$ cat src/rtl/bcd_time_core.sv
// -----------------------------------------------------------------------------
// bcd_time_core
//   Time-of-day core. Prescales i_clk down to a 1 Hz tick and keeps HH:MM:SS
//   as BCD digits for an LCD string formatter. It supports run/pause, a
//   validated set-time handshake, minute/hour adjust pulses, a 12/24 h display
//   mode with a PM flag, and second/day-rollover strobes.
//
// Parameters
//   CLK_HZ      enabled i_clk cycles per second (>= 2)
//   RESET_HOUR  binary hour (0-23) loaded by reset
//   RESET_MIN   binary minute (0-59) loaded by reset; seconds reset to 0
//
// Ports
//   i_clk, i_rst        clock, synchronous active-high reset
//   i_run_en            1 = prescaler and time advance, 0 = hold
//   i_mode_12h          display hours in 12 h format (outputs only)
//   i_set_valid/o_set_ready, i_set_hour/min/sec   set-time handshake (binary)
//   o_set_err           1-cycle pulse: request rejected, field out of range
//   i_inc_min/i_inc_hour  1-cycle adjust pulses (no carry between fields)
//   o_sec1..o_hour_10   BCD digits (hours are display hours)
//   o_pm                internal hour >= 12
//   o_sec_pulse         1-cycle strobe per 1 Hz increment
//   o_day_pulse         1-cycle strobe on 23:59:59 -> 00:00:00
//
// FSM states
//   state  | meaning
//   S_RUN  | normal timekeeping, set-time requests accepted
//   S_LOAD | latched set-time being written into the digits
// -----------------------------------------------------------------------------
module bcd_time_core #(
    parameter int CLK_HZ     = 50_000_000,
    parameter int RESET_HOUR = 0,
    parameter int RESET_MIN  = 0
) (
    input  logic       i_clk,
    input  logic       i_rst,
    input  logic       i_run_en,
    input  logic       i_mode_12h,
    input  logic       i_set_valid,
    output logic       o_set_ready,
    input  logic [4:0] i_set_hour,
    input  logic [5:0] i_set_min,
    input  logic [5:0] i_set_sec,
    output logic       o_set_err,
    input  logic       i_inc_min,
    input  logic       i_inc_hour,
    output logic [3:0] o_sec1,
    output logic [2:0] o_sec_10,
    output logic [3:0] o_min1,
    output logic [2:0] o_min_10,
    output logic [3:0] o_hour1,
    output logic [1:0] o_hour_10,
    output logic       o_pm,
    output logic       o_sec_pulse,
    output logic       o_day_pulse
);

    // Binary 0..59 -> {tens, units} by compare/subtract.
    function automatic logic [6:0] bin2bcd(input logic [5:0] v);
        if (v >= 6'd50)      return {3'd5, 4'(v - 6'd50)};
        else if (v >= 6'd40) return {3'd4, 4'(v - 6'd40)};
        else if (v >= 6'd30) return {3'd3, 4'(v - 6'd30)};
        else if (v >= 6'd20) return {3'd2, 4'(v - 6'd20)};
        else if (v >= 6'd10) return {3'd1, 4'(v - 6'd10)};
        else                 return {3'd0, v[3:0]};
    endfunction

    // Binary 0..29 -> {tens, units}; hours never exceed 23.
    function automatic logic [5:0] hour2bcd(input logic [4:0] v);
        if (v >= 5'd20)      return {2'd2, 4'(v - 5'd20)};
        else if (v >= 5'd10) return {2'd1, 4'(v - 5'd10)};
        else                 return {2'd0, v[3:0]};
    endfunction

    localparam int              PW        = $clog2(CLK_HZ);
    localparam logic [PW-1:0]   PRESC_MAX = PW'(CLK_HZ - 1);
    localparam logic [5:0]      RST_HOUR  = hour2bcd(5'(RESET_HOUR));
    localparam logic [6:0]      RST_MIN   = bin2bcd(6'(RESET_MIN));

    typedef enum logic {S_RUN = 1'b0, S_LOAD = 1'b1} state_t;

    state_t        r_state;
    logic [PW-1:0] r_presc;
    logic          r_set_ready;
    logic          r_set_err;
    logic          r_sec_pulse;
    logic          r_day_pulse;
    logic [3:0]    r_sec1;
    logic [2:0]    r_sec_10;
    logic [3:0]    r_min1;
    logic [2:0]    r_min_10;
    logic [3:0]    r_hour1;
    logic [1:0]    r_hour_10;
    logic [4:0]    r_ld_hour;
    logic [5:0]    r_ld_min;
    logic [5:0]    r_ld_sec;

    logic          w_tick;
    logic          w_in_range;
    logic          w_sec_wrap;
    logic          w_min_wrap;
    logic          w_hour_wrap;
    logic [5:0]    w_ld_hour_bcd;
    logic [6:0]    w_ld_min_bcd;
    logic [6:0]    w_ld_sec_bcd;
    logic [4:0]    w_hour_bin;
    logic [4:0]    w_disp_bin;
    logic [5:0]    w_disp_bcd;

    assign w_tick        = (r_presc == PRESC_MAX) && i_run_en;
    assign w_in_range    = (i_set_hour <= 5'd23) && (i_set_min <= 6'd59) &&
                           (i_set_sec <= 6'd59);
    assign w_sec_wrap    = (r_sec1 == 4'd9) && (r_sec_10 == 3'd5);
    assign w_min_wrap    = (r_min1 == 4'd9) && (r_min_10 == 3'd5);
    assign w_hour_wrap   = (r_hour_10 == 2'd2) && (r_hour1 == 4'd3);
    assign w_ld_hour_bcd = hour2bcd(r_ld_hour);
    assign w_ld_min_bcd  = bin2bcd(r_ld_min);
    assign w_ld_sec_bcd  = bin2bcd(r_ld_sec);

    // Display hours: 12 h maps 0 -> 12 and 13..23 -> 1..11.
    assign w_hour_bin = 5'(r_hour_10) * 5'd10 + 5'(r_hour1);

    always_comb begin
        w_disp_bin = w_hour_bin;
        if (i_mode_12h) begin
            if (w_hour_bin == 5'd0)
                w_disp_bin = 5'd12;
            else if (w_hour_bin > 5'd12)
                w_disp_bin = w_hour_bin - 5'd12;
        end
    end

    assign w_disp_bcd = hour2bcd(w_disp_bin);

    always_ff @(posedge i_clk) begin
        if (i_rst) begin
            r_state     <= S_RUN;
            r_presc     <= '0;
            r_set_ready <= 1'b1;
            r_set_err   <= 1'b0;
            r_sec_pulse <= 1'b0;
            r_day_pulse <= 1'b0;
            r_sec1      <= 4'd0;
            r_sec_10    <= 3'd0;
            r_min1      <= RST_MIN[3:0];
            r_min_10    <= RST_MIN[6:4];
            r_hour1     <= RST_HOUR[3:0];
            r_hour_10   <= RST_HOUR[5:4];
            r_ld_hour   <= 5'd0;
            r_ld_min    <= 6'd0;
            r_ld_sec    <= 6'd0;
        end else begin
            r_set_err   <= 1'b0;
            r_sec_pulse <= 1'b0;
            r_day_pulse <= 1'b0;
            case (r_state)
                S_LOAD: begin
                    // Load wins over adjust and tick; the second restarts here.
                    r_sec1      <= w_ld_sec_bcd[3:0];
                    r_sec_10    <= w_ld_sec_bcd[6:4];
                    r_min1      <= w_ld_min_bcd[3:0];
                    r_min_10    <= w_ld_min_bcd[6:4];
                    r_hour1     <= w_ld_hour_bcd[3:0];
                    r_hour_10   <= w_ld_hour_bcd[5:4];
                    r_presc     <= '0;
                    r_state     <= S_RUN;
                    r_set_ready <= 1'b1;
                end
                S_RUN: begin
                    if (i_run_en)
                        r_presc <= w_tick ? '0 : r_presc + PW'(1);

                    if (i_inc_min || i_inc_hour) begin
                        // Adjust drops a coincident tick; no carries between fields.
                        if (i_inc_min) begin
                            if (w_min_wrap) begin
                                r_min1   <= 4'd0;
                                r_min_10 <= 3'd0;
                            end else if (r_min1 == 4'd9) begin
                                r_min1   <= 4'd0;
                                r_min_10 <= r_min_10 + 3'd1;
                            end else begin
                                r_min1   <= r_min1 + 4'd1;
                            end
                        end
                        if (i_inc_hour) begin
                            if (w_hour_wrap) begin
                                r_hour1   <= 4'd0;
                                r_hour_10 <= 2'd0;
                            end else if (r_hour1 == 4'd9) begin
                                r_hour1   <= 4'd0;
                                r_hour_10 <= r_hour_10 + 2'd1;
                            end else begin
                                r_hour1   <= r_hour1 + 4'd1;
                            end
                        end
                    end else if (w_tick) begin
                        r_sec_pulse <= 1'b1;
                        r_day_pulse <= w_sec_wrap && w_min_wrap && w_hour_wrap;
                        if (r_sec1 == 4'd9) begin
                            r_sec1   <= 4'd0;
                            r_sec_10 <= (r_sec_10 == 3'd5) ? 3'd0 : r_sec_10 + 3'd1;
                        end else begin
                            r_sec1   <= r_sec1 + 4'd1;
                        end
                        if (w_sec_wrap) begin
                            if (r_min1 == 4'd9) begin
                                r_min1   <= 4'd0;
                                r_min_10 <= (r_min_10 == 3'd5) ? 3'd0 : r_min_10 + 3'd1;
                            end else begin
                                r_min1   <= r_min1 + 4'd1;
                            end
                            if (w_min_wrap) begin
                                if (w_hour_wrap) begin
                                    r_hour1   <= 4'd0;
                                    r_hour_10 <= 2'd0;
                                end else if (r_hour1 == 4'd9) begin
                                    r_hour1   <= 4'd0;
                                    r_hour_10 <= r_hour_10 + 2'd1;
                                end else begin
                                    r_hour1   <= r_hour1 + 4'd1;
                                end
                            end
                        end
                    end

                    // Ready is always high in S_RUN, so valid alone is a handshake.
                    if (i_set_valid) begin
                        if (w_in_range) begin
                            r_ld_hour   <= i_set_hour;
                            r_ld_min    <= i_set_min;
                            r_ld_sec    <= i_set_sec;
                            r_state     <= S_LOAD;
                            r_set_ready <= 1'b0;
                        end else begin
                            r_set_err   <= 1'b1;
                        end
                    end
                end
                default: begin
                    r_state     <= S_RUN;
                    r_set_ready <= 1'b1;
                end
            endcase
        end
    end

    assign o_set_ready = r_set_ready;
    assign o_set_err   = r_set_err;
    assign o_sec_pulse = r_sec_pulse;
    assign o_day_pulse = r_day_pulse;
    assign o_sec1      = r_sec1;
    assign o_sec_10    = r_sec_10;
    assign o_min1      = r_min1;
    assign o_min_10    = r_min_10;
    assign o_hour1     = w_disp_bcd[3:0];
    assign o_hour_10   = w_disp_bcd[5:4];
    assign o_pm        = (w_hour_bin >= 5'd12);

endmodule

$ cat config.mk
export PLATFORM = asap7
export DESIGN_NAME = bcd_time_core
export DESIGN_NICKNAME = d
export VERILOG_FILES = /design/src/rtl/bcd_time_core.sv
export SDC_FILE = /design/constraint.sdc
export NUM_CORES = 1
export LEC_CHECK = 0
export BUFFER_PORTS_ARGS = -buffer_cell BUFx2_ASAP7_75t_R
export CORE_MARGIN = 1
export CORE_UTILIZATION = 45
export CORNER = WC
export DETAILED_ROUTE_END_ITERATION = 8
export PLACE_DENSITY_LB_ADDON = 0.15
export SYNTH_ARGS = -nofsm -noshare
export SYNTH_HDL_FRONTEND = slang
export SYNTH_SLANG_ARGS = --single-unit
$ cat constraint.sdc
# times in ps, capacitances in fF
create_clock -name i_clk -period 810 [get_ports i_clk]
set_clock_uncertainty 5 [all_clocks]
set_input_delay 81 -clock i_clk [delete_from_list [all_inputs] [get_ports i_clk]]
set_output_delay 81 -clock i_clk [all_outputs]
set_load 2 [all_outputs]
==> results of run 1 <==
## metrics by stage
stage,hold WS (ps),power (W),area (um^2)
detailed placement,74.3,0.000134,67.5
global placement,74.2,0.000133,67.5
floorplan,71.1,0.000130,65.7
CTS,5.42,0.000201,70.0
global route,20.9,0.000207,70.1
finish,29.1,0.000200,70.1
## power groups by stage
stage          Clock (W)  Sequential, W  Combinational [W]
4_1_cts        0.0000701      0.0000889          0.0000422
2_1_floorplan          0      0.0000888          0.0000412
6_report       0.0000689      0.0000890          0.0000423
3_5_place_dp           0      0.0000919          0.0000417
5_1_grt        0.0000728      0.0000893          0.0000445
3_3_place_gp           0      0.0000919          0.0000414
## flip-flops by register name, summed over array words and instances (netlist names)
register	cells
o_set_ready	1
r_hour_10	2
r_ld_hour	5
r_ld_min	6
o_sec_pulse	1
o_sec_10	3
r_state	1
o_day_pulse	1
o_set_err	1
r_presc	26
o_sec1	4
r_hour1	4
o_min1	4
r_ld_sec	6
o_min_10	3
## repair_timing
action | CTS | global route
setup buffers | 3 | 0
setup endpoints to repair | 3 | 0
endpoints found under the hold margin | 0 | 1
hold buffers | 0 | 1
## cells by family (layout without fill, tap and decap cells)
logic type / Yosys count / after routing
AO/OA/AOI/OAI: 131 / 131
flip-flops: 68 / 68
adder cells (fa/ha/maj): 4 / 4
buffers and inverters: 117 / 130
AND/OR/NAND/NOR: 225 / 225
XOR/XNOR: 17 / 17
## metal layers
layer	share of wire (%)	wire, um
M2	45	580
M3	44	562
M4	8.0	102
M5	2.4	30
M6	0	0
M7	0	0
## how the worst max path moves through the flow
stage	startpoint	endpoint	slack, ps	cells past startpoint
floorplan	r_hour1[1]	o_hour1[1]	121	10
global placement	r_hour_10[1]	o_hour1[1]	71	10
detailed placement	r_hour_10[1]	o_hour1[1]	55	10
CTS	r_hour1[2]	o_hour1[1]	55	11
global route	r_hour1[2]	o_hour1[1]	23	11
finish	r_hour1[2]	o_hour1[1]	59	11
## placed cells by master, fill, tap and decap left out, types with 6 or more instances in the layout
cell       n
OR2x2      9
AND2x2    33
OAI21x1   16
OA211x2   33
OR4x2      8
NAND2x1   42
AND4x1     6
AND3x1    33
OA21x2    17
XOR2x2     7
BUFx2     58
AOI21x1   12
NOR2x1    18
BUFx4      9
OR4x1     13
DFFHQNx1  68
XNOR2x2   10
AO32x1    12
OR3x1     49
AO21x1    32
INVx1     55
## synth_stat cells
library cell / instances
AOI211x1: 2
MAJx2: 2
AND4x1: 6
BUFx8: 1
XOR2x2: 7
BUFx6f: 2
BUFx2: 58
OR5x1: 5
OR5x2: 3
OAI21x1: 16
OR4x2: 8
NOR3x1: 1
OAI22x1: 1
AND2x2: 33
OA21x2: 17
XNOR2x2: 10
DFFHQNx1: 68
NAND2x1: 42
AND5x1: 3
OA22x2: 1
AOI221x1: 1
AND3x1: 33
OR2x4: 2
AOI21x1: 12
OR3x1: 49
AO33x2: 1
NOR2x1: 18
OR4x1: 13
OA211x2: 33
OA31x2: 2
OA33x2: 1
FAx1: 2
INVx2: 1
OR2x2: 9
AO21x1: 32
AO32x1: 12
INVx1: 55
## cell type report
type                    count  area (um^2)
fillers                   777         73.0
flip-flops and latches     68         19.8
multi-input cells         377         38.7
inverters                  56         2.46
clock buffers              15         2.17
clock inverters             1       0.0729
repair buffers             58         4.26
well taps                  88         2.57
## critical path, cell delays in order (launching register included)
cell,delay (ps)
DFFHQNx1,108
INVx1,39
FAx1,38
INVx1,30
FAx1,87
BUFx3,43
AND2x2,37
AO21x1,31
AO32x1,47
AO21x1,37
XNOR2x2,44
BUFx2,31
==> results.yml, run 1 <==
global_routing:
  m4_usage_pct: 2.83
  grt_pass1_wl_mm: 2.06
  gr-max-usage-layer: "M2"
  m3_usage_pct: 13.9
  grt.total_usage_pct: 8.05
  use_m2_pct: 20.6
  grt_max_degree: 37
  grt_pass1_vias: 4307
  grt_overflow: 0
power:
  power_density_mw_per_mm2: 2860
  clkPwrFrac_pct: 34.4
  p_int_w: 0.000144
  vdd_ir_drop_max_mv: 1.29
  pwr-share-seq_pct: 44.4
  p_sw_share_pct: 27.4
  p_sw_w: 0.0000549
  pwr-share-comb_pct: 21.1
  total_leakage_power_nw: 877
sta:
  period_share_pct: 92.7
  hold_viol: 0
  slew_headroom_pct: 33.4
  fin_setup_tns_ps: 0
  drv_slew: 0
  layout_min_cycle_time_ps: 751
  max_freq_mhz: 1330
  fin_ws_ps: 59.3
  rsz0062_at_grt: "false"
  tightestPinTransition_ps: 213
  finalSetupViolCount: 0
synthesis:
  synth_nets: 588
  ys_seq_area_share_pct: 30.2
  synthXorXnorAreaFrac_pct: 4.15
  synth_compound_area_share_pct: 22.3
  avgSynthCellArea_um2: 0.117
  post-synth-top-area-cell: "DFFHQNx1"
  synth_warnings: 1
  synth-seq-cells: 68
  synthTopCellsByArea: "DFFHQNx1 (30%), OR3x1 (6.5%), BUFx2 (6.4%)"
  synth_area_um2: 65.7
  synth_adder_area_share_pct: 1.02
  synth_comb_area_leader: "simple AND/OR/NAND/NOR gates"
  synth_simple_gate_area_share_pct: 31.5
  netlist_instances: 562
  synth_top_area_share_pct: 30.2
  synth_cell_type_count: 37
cts:
  clock_latency_ps: 92
  htree_levels: 3
  clk_path_buf_depth: 2
  clock-sinks: 68
  tritoncts: "done"
  numCtsBuffers: 9
  cts-resized-gates: 0
  root_buffer: "BUFx4"
  clkSlewWorstSetupHoldPaths_ps: 33
min_path:
  hold_path.class: "input port to register"
  min_to: "o_sec1[3]"
  hold_start: "i_rst"
  min_path_cells: 2
status:
  status: "complete, no violations"
place:
  pre_cts_ws_ps: 54.7
  dp.cells: 643
  port_buffers: 48
  gp_congestion: 0.515
  dp_hpwl_um: 934
worst_setup_path:
  arrival_ps: 665
  required_ps: 724
  r2r_cells: 6
  cp_max_fo: 6
  r2r-end: "r_presc[23]"
  setup.worst_path.end_class: "primary output"
  cp-start-kind: "register"
  r2r-start: "r_presc[7]"
  critical_path_class: "register to primary output"
  reg2reg_slack_ps: 256
routing:
  wirelength_mm: 1.28
  first_pass_iters: 6
  post-route-drc-count: 0
  drt_iter0_drc: 171
  vias: 4937
  avgRoutedWirePerCell_um: 1.92
  avgViaCountPerCell: 7.45
  detail-route-antenna-nets: 0
floorplan:
  coreArea_um2: 143
  start_util_pct: 45.9
  fp.dieArea_um2: 198
  die_w_um: 14.1
  rows: 44
  fp.dieH_um: 14.1
  ioPinCount: 49
cells_and_area:
  final_nets: 596
  n_antenna_cell: 0
  syn_to_final_growth_pct: 6.66
  utilization_pct: 49.0
  drive_gt1_share_pct: 35.5
  final_cells: 663
run:
  cap_violations: 0
(Power assumes the default switching activity.)
==> run 2: changes to the inputs <==
BUFFER_PORTS_ARGS = -buffer_cell BUFx4_ASAP7_75t_R   (was -buffer_cell BUFx2_ASAP7_75t_R)
PLACE_DENSITY = 0.68   (was not set)
PLACE_DENSITY_LB_ADDON = not set   (was 0.15)
==> results.yml, run 2 (synthesis results as in run 1) <==
floorplan:
  rows: 44
  fp.dieH_um: 14.1
  die_w_um: 14.1
  start_util_pct: 45.9
  coreArea_um2: 143
  fp.dieArea_um2: 198
  ioPinCount: 49
worst_setup_path:
  r2r-start: "r_presc[7]"
  cpMaxStageDelayCell: "DFFHQNx1"
  worstPathCellList: "INVx1, FAx1, INVx1, FAx1, BUFx3, AND2x2, AO21x1, AO32x1, AO21x1, XNOR2x2, BUFx4"
  arrival_ps: 668
  r2r-end: "r_presc[23]"
  cp-start-kind: "register"
  setup.worst_path.end_class: "primary output"
  reg2reg_slack_ps: 259
  critical_path_class: "register to primary output"
  cpPeakStageDelay_ps: 108
  r2r_cells: 6
  required_ps: 724
  cp_max_fo: 6
place:
  dp.cells: 643
  port_buffers: 48
  gp_congestion: 0.533
  dp_hpwl_um: 916
min_path:
  min_to: "o_set_err"
  min_path_cells: 2
  hold_path.class: "input port to register"
  hold_start: "i_set_valid"
global_routing:
  grt_overflow: 0
  grt.total_usage_pct: 7.87
  grt_max_degree: 37
  grt_pass1_vias: 4420
  grt_pass1_wl_mm: 2.02
routing:
  drt_iter0_drc: 129
  first_pass_iters: 4
  avgRoutedWirePerCell_um: 1.90
  post-route-drc-count: 0
  detail-route-antenna-nets: 0
  wirelength_mm: 1.25
  vias: 4880
  avgViaCountPerCell: 7.38
power:
  total_leakage_power_nw: 931
  pwr-share-seq_pct: 43.9
  power_density_mw_per_mm2: 2840
  vdd_ir_drop_max_mv: 0.935
  p_int_w: 0.000145
  p_sw_share_pct: 27.9
  clkPwrFrac_pct: 34.2
  p_sw_w: 0.0000565
  pwr-share-comb_pct: 21.9
sta:
  tightestPinTransition_ps: 193
  whs_ps: 15.8
  drv_slew: 0
  finalSetupViolCount: 0
  hold_viol: 0
  period_share_pct: 93.1
  slew_headroom_pct: 39.8
  max_freq_mhz: 1330
  layout_min_cycle_time_ps: 754
  rsz0062_at_grt: "false"
  fin_setup_tns_ps: 0
cells_and_area:
  register_area_um2: 19.8
  biggestRegsByFlops: "r_presc: 26 flops, r_ld_min: 6 flops, r_ld_sec: 6 flops"
  drive_gt1_share_pct: 35.3
  multi_input_area_um2: 38.7
  largest-register: "r_presc"
  largest_reg_flops: 26
  syn_to_final_growth_pct: 8.54
  final_cell_mix: "DFFHQNx1 (68), BUFx4 (57), INVx1 (55)"
  final_cells: 661
  fill_cells: 743
  mostFrequentLayoutCell: "DFFHQNx1"
  final_nets: 594
  n_antenna_cell: 0
cts:
  numCtsBuffers: 9
  clk_path_buf_depth: 2
  tritoncts: "done"
  htree_levels: 3
  root_buffer: "BUFx4"
  clkSlewWorstSetupHoldPaths_ps: 35
  clock_latency_ps: 94
  cts-resized-gates: 0
  clock-sinks: 68
status:
  status: "complete, no violations"
run:
  cap_violations: 0
[run 2: changes by cell type in the layout (fill, tap and decap cells not counted)]
cell	before	now
BUFx3	2	1
BUFx2	58	8
INVx3	1	2
BUFx4f	2	1
INVx6	0	1
BUFx4	9	57
[run 2: timing repair]
action                                  in CTS  in global routing
hold buffers                                 0                  0
setup buffers                                2                  0
endpoints found under the setup margin       3                  0
[run 2: layout make-up]
cell class,count,area share [%]
multi-input combinational,377,54.3
timing repair buffer,56,7.71
clock inverter,3,0.368
inverter,56,3.46
tap,88,3.60
clock buffer,13,2.78
sequential,68,27.8
[run 2: power by group through the flow]
stage	registers [W]	logic [W]	clock network, W
CTS	0.0000888	0.0000442	0.0000699
detailed placement	0.0000919	0.0000438	0
global route	0.0000892	0.0000463	0.0000731
finish	0.0000889	0.0000443	0.0000691
floorplan	0.0000888	0.0000412	0
global placement	0.0000919	0.0000434	0
[run 2: metal layers]
layer | up-vias | track usage, % | wire length [um]
M3 | 277 | 14.6 | 578
M7 | - | 0 | 0
M6 | 0 | 0 | 0
M5 | 0 | 3.02 | 41
M4 | 42 | 2.29 | 102
M2 | 2607 | 18.6 | 532
M1 | 1954 | - | -
[run 2: worst max-delay path by stage]
stage	from	endpoint	slack [ps]	cells past startpoint
final	r_hour1[2]	o_hour1[1]	56	11
after global routing	r_hour_10[1]	o_hour1[1]	23	11
after CTS	r_hour_10[1]	o_hour1[1]	54	11
after detailed placement	r_hour_10[1]	o_hour1[1]	49	10
after global placement	r_hour_10[1]	o_hour1[1]	64	10
after floorplan	r_hour1[1]	o_hour1[1]	121	10
[run 2: worst max-delay path: cells and delay by family, from the launching register on]
family,cells,cell delay [ps]
buffers and inverters,4,153
adder cells (fa/ha/maj),2,122
AO/OA/AOI/OAI,3,113
flip-flops,1,108
XOR/XNOR,1,41
AND/OR/NAND/NOR,1,37
[run 2: metrics by stage]
| step | setup WS (ps) | total power (W) | area (um^2) | util, % |
|---|---|---|---|---|
| 3_5_place_dp | 48.9 | 0.000136 | 68.9 | 48.2 |
| 2_1_floorplan | 121 | 0.000130 | 65.7 | - |
| 4_1_cts | 53.5 | 0.000203 | 71.3 | 49.8 |
| 6_report | 56.1 | 0.000202 | 71.3 | 49.8 |
| 3_3_place_gp | 63.9 | 0.000135 | 68.9 | 48.2 |
| 5_1_grt | 23.5 | 0.000208 | 71.3 | 49.8 |
==> run 3: changes to the inputs <==
--- a/constraint.sdc
+++ b/constraint.sdc
@@ -5,2 +5,2 @@
 set_output_delay 81 -clock i_clk [all_outputs]
-set_load 2 [all_outputs]
+set_load 5 [all_outputs]
==> results.yml, run 3 (synthesis results as in run 1) <==
cts:
  numCtsBuffers: 9
  clkSlewWorstSetupHoldPaths_ps: 35
  root_buffer: "BUFx4"
  clk_path_buf_depth: 2
  tritoncts: "done"
  ctsHoldBuffers: 0
  cts-resized-gates: 0
  htree_levels: 3
  clock_latency_ps: 92
  cts_setup_buffers: 3
  clock-sinks: 68
routing:
  drt-m2-wl_um: 528
  detail-route-antenna-nets: 0
  wl_m4_um: 102
  drt_iter0_drc: 141
  avgRoutedWirePerCell_um: 1.89
  vias: 4816
  wl_m3_um: 583
  wirelength_mm: 1.25
  avgViaCountPerCell: 7.27
  first_pass_iters: 3
  post-route-drc-count: 0
floorplan:
  coreArea_um2: 143
  die_w_um: 14.1
  ioPinCount: 49
  fp.dieArea_um2: 198
  fp.dieH_um: 14.1
  start_util_pct: 45.9
  rows: 44
sta:
  drv_slew: 0
  finalSetupViolCount: 0
  period_share_pct: 94.8
  slew_headroom_pct: 42.8
  fin_setup_tns_ps: 0
  layout_min_cycle_time_ps: 768
  rsz0062_at_grt: "false"
  max_freq_mhz: 1300
  tightestPinTransition_ps: 183
  hold_viol: 0
cells_and_area:
  largest_reg_flops: 26
  syn_to_final_growth_pct: 9.26
  drive_gt1_share_pct: 35.4
  biggestRegsByFlops: "r_presc: 26 flops, r_ld_min: 6 flops, r_ld_sec: 6 flops"
  largest-register: "r_presc"
  final_cell_mix: "DFFHQNx1 (68), BUFx4 (57), INVx1 (55)"
  n_antenna_cell: 0
  mostFrequentLayoutCell: "DFFHQNx1"
  final_area_um2: 71.8
  final_nets: 595
place:
  place_area_um2: 68.9
  gp_congestion: 0.533
  dp_hpwl_um: 924
  port_buffers: 48
worst_setup_path:
  r2r-end: "r_presc[23]"
  r2r-start: "r_presc[7]"
  worstPathCellList: "INVx1, FAx1, INVx1, FAx1, BUFx3, AND2x2, AO21x1, AO32x1, AO21x1, XNOR2x2, BUFx4"
  cpMaxStageDelayCell: "DFFHQNx1"
  reg2reg_slack_ps: 257
  critical_path_class: "register to primary output"
  setup.worst_path.end_class: "primary output"
  arrival_ps: 682
  required_ps: 724
  r2r_cells: 6
  cpPeakStageDelay_ps: 110
  cp_max_fo: 6
  cp-start-kind: "register"
min_path:
  min_to: "o_set_err"
  min_path_cells: 2
  hold_start: "i_set_valid"
  hold_path.class: "input port to register"
global_routing:
  grt_pass1_wl_mm: 2.04
  grt_max_degree: 37
  grt_overflow: 0
  grt.total_usage_pct: 8.01
  grt_pass1_vias: 4425
power:
  power_density_mw_per_mm2: 3000
  vdd_ir_drop_max_mv: 0.939
  total_leakage_power_nw: 942
run:
  cap_violations: 0
status:
  status: "complete, no violations"
## run 3: worst max path at each step
stage,from,cells after the start,slack (ps),end
2_1_floorplan,r_hour1[1],10,99,o_hour1[1]
3_3_place_gp,r_hour_10[1],10,58,o_hour1[1]
3_5_place_dp,r_hour1[2],10,45,o_hour1[1]
4_1_cts,r_hour1[2],11,39,o_hour1[1]
5_1_grt,r_hour1[2],11,10,o_hour1[1]
6_report,r_hour1[2],11,42,o_hour1[1]
## run 3: critical path, delay by kind of cell (launching register included)
family	cells	cell delay (ps)
AO/OA/AOI/OAI	3	117
AND/OR/NAND/NOR	1	36
flip-flops	1	110
buffers and inverters	4	160
adder cells (fa/ha/maj)	2	124
XOR/XNOR	1	40
## run 3: final cells by class
| class | instances | area, um^2 |
|---|---|---|
| tap | 88 | 2.57 |
| clock inverter | 1 | 0.117 |
| inverter | 56 | 2.46 |
| timing repair buffer | 57 | 5.57 |
| fill | 723 | 71.3 |
| multi-input combinational | 377 | 38.7 |
| sequential | 68 | 19.8 |
| clock buffer | 15 | 2.52 |
## run 3: power breakdown
group | total, W | switching [W] | internal (W)
logic | 0.0000468 | 0.0000230 | 0.0000231
registers | 0.0000889 | 0.00000603 | 0.0000827
clock network | 0.0000793 | 0.0000297 | 0.0000495
total | 0.000215 | 0.0000588 | 0.000155
## run 3: through the flow
stage / total power, W / utilization, % / hold slack, ps / setup WS, ps / std cells
2_1_floorplan: 0.000133 / - / 71.1 / 98.6 / 562
6_report: 0.000215 / 50.2 / 18.0 / 42.0 / 662
5_1_grt: 0.000221 / 50.2 / 8.79 / 9.94 / 662
3_5_place_dp: 0.000138 / 48.2 / 80.0 / 44.7 / 643
3_3_place_gp: 0.000138 / 48.2 / 78.9 / 57.8 / 643
4_1_cts: 0.000216 / 50.2 / 14.1 / 38.8 / 662
## run 3: metal layers
layer / GRT usage [%] / share of wire (%)
M2: 19.2 / 42
M4: 1.96 / 8.1
M3: 15.0 / 47
M7: 0 / 0
M6: 0 / 0
M5: 2.94 / 3.0
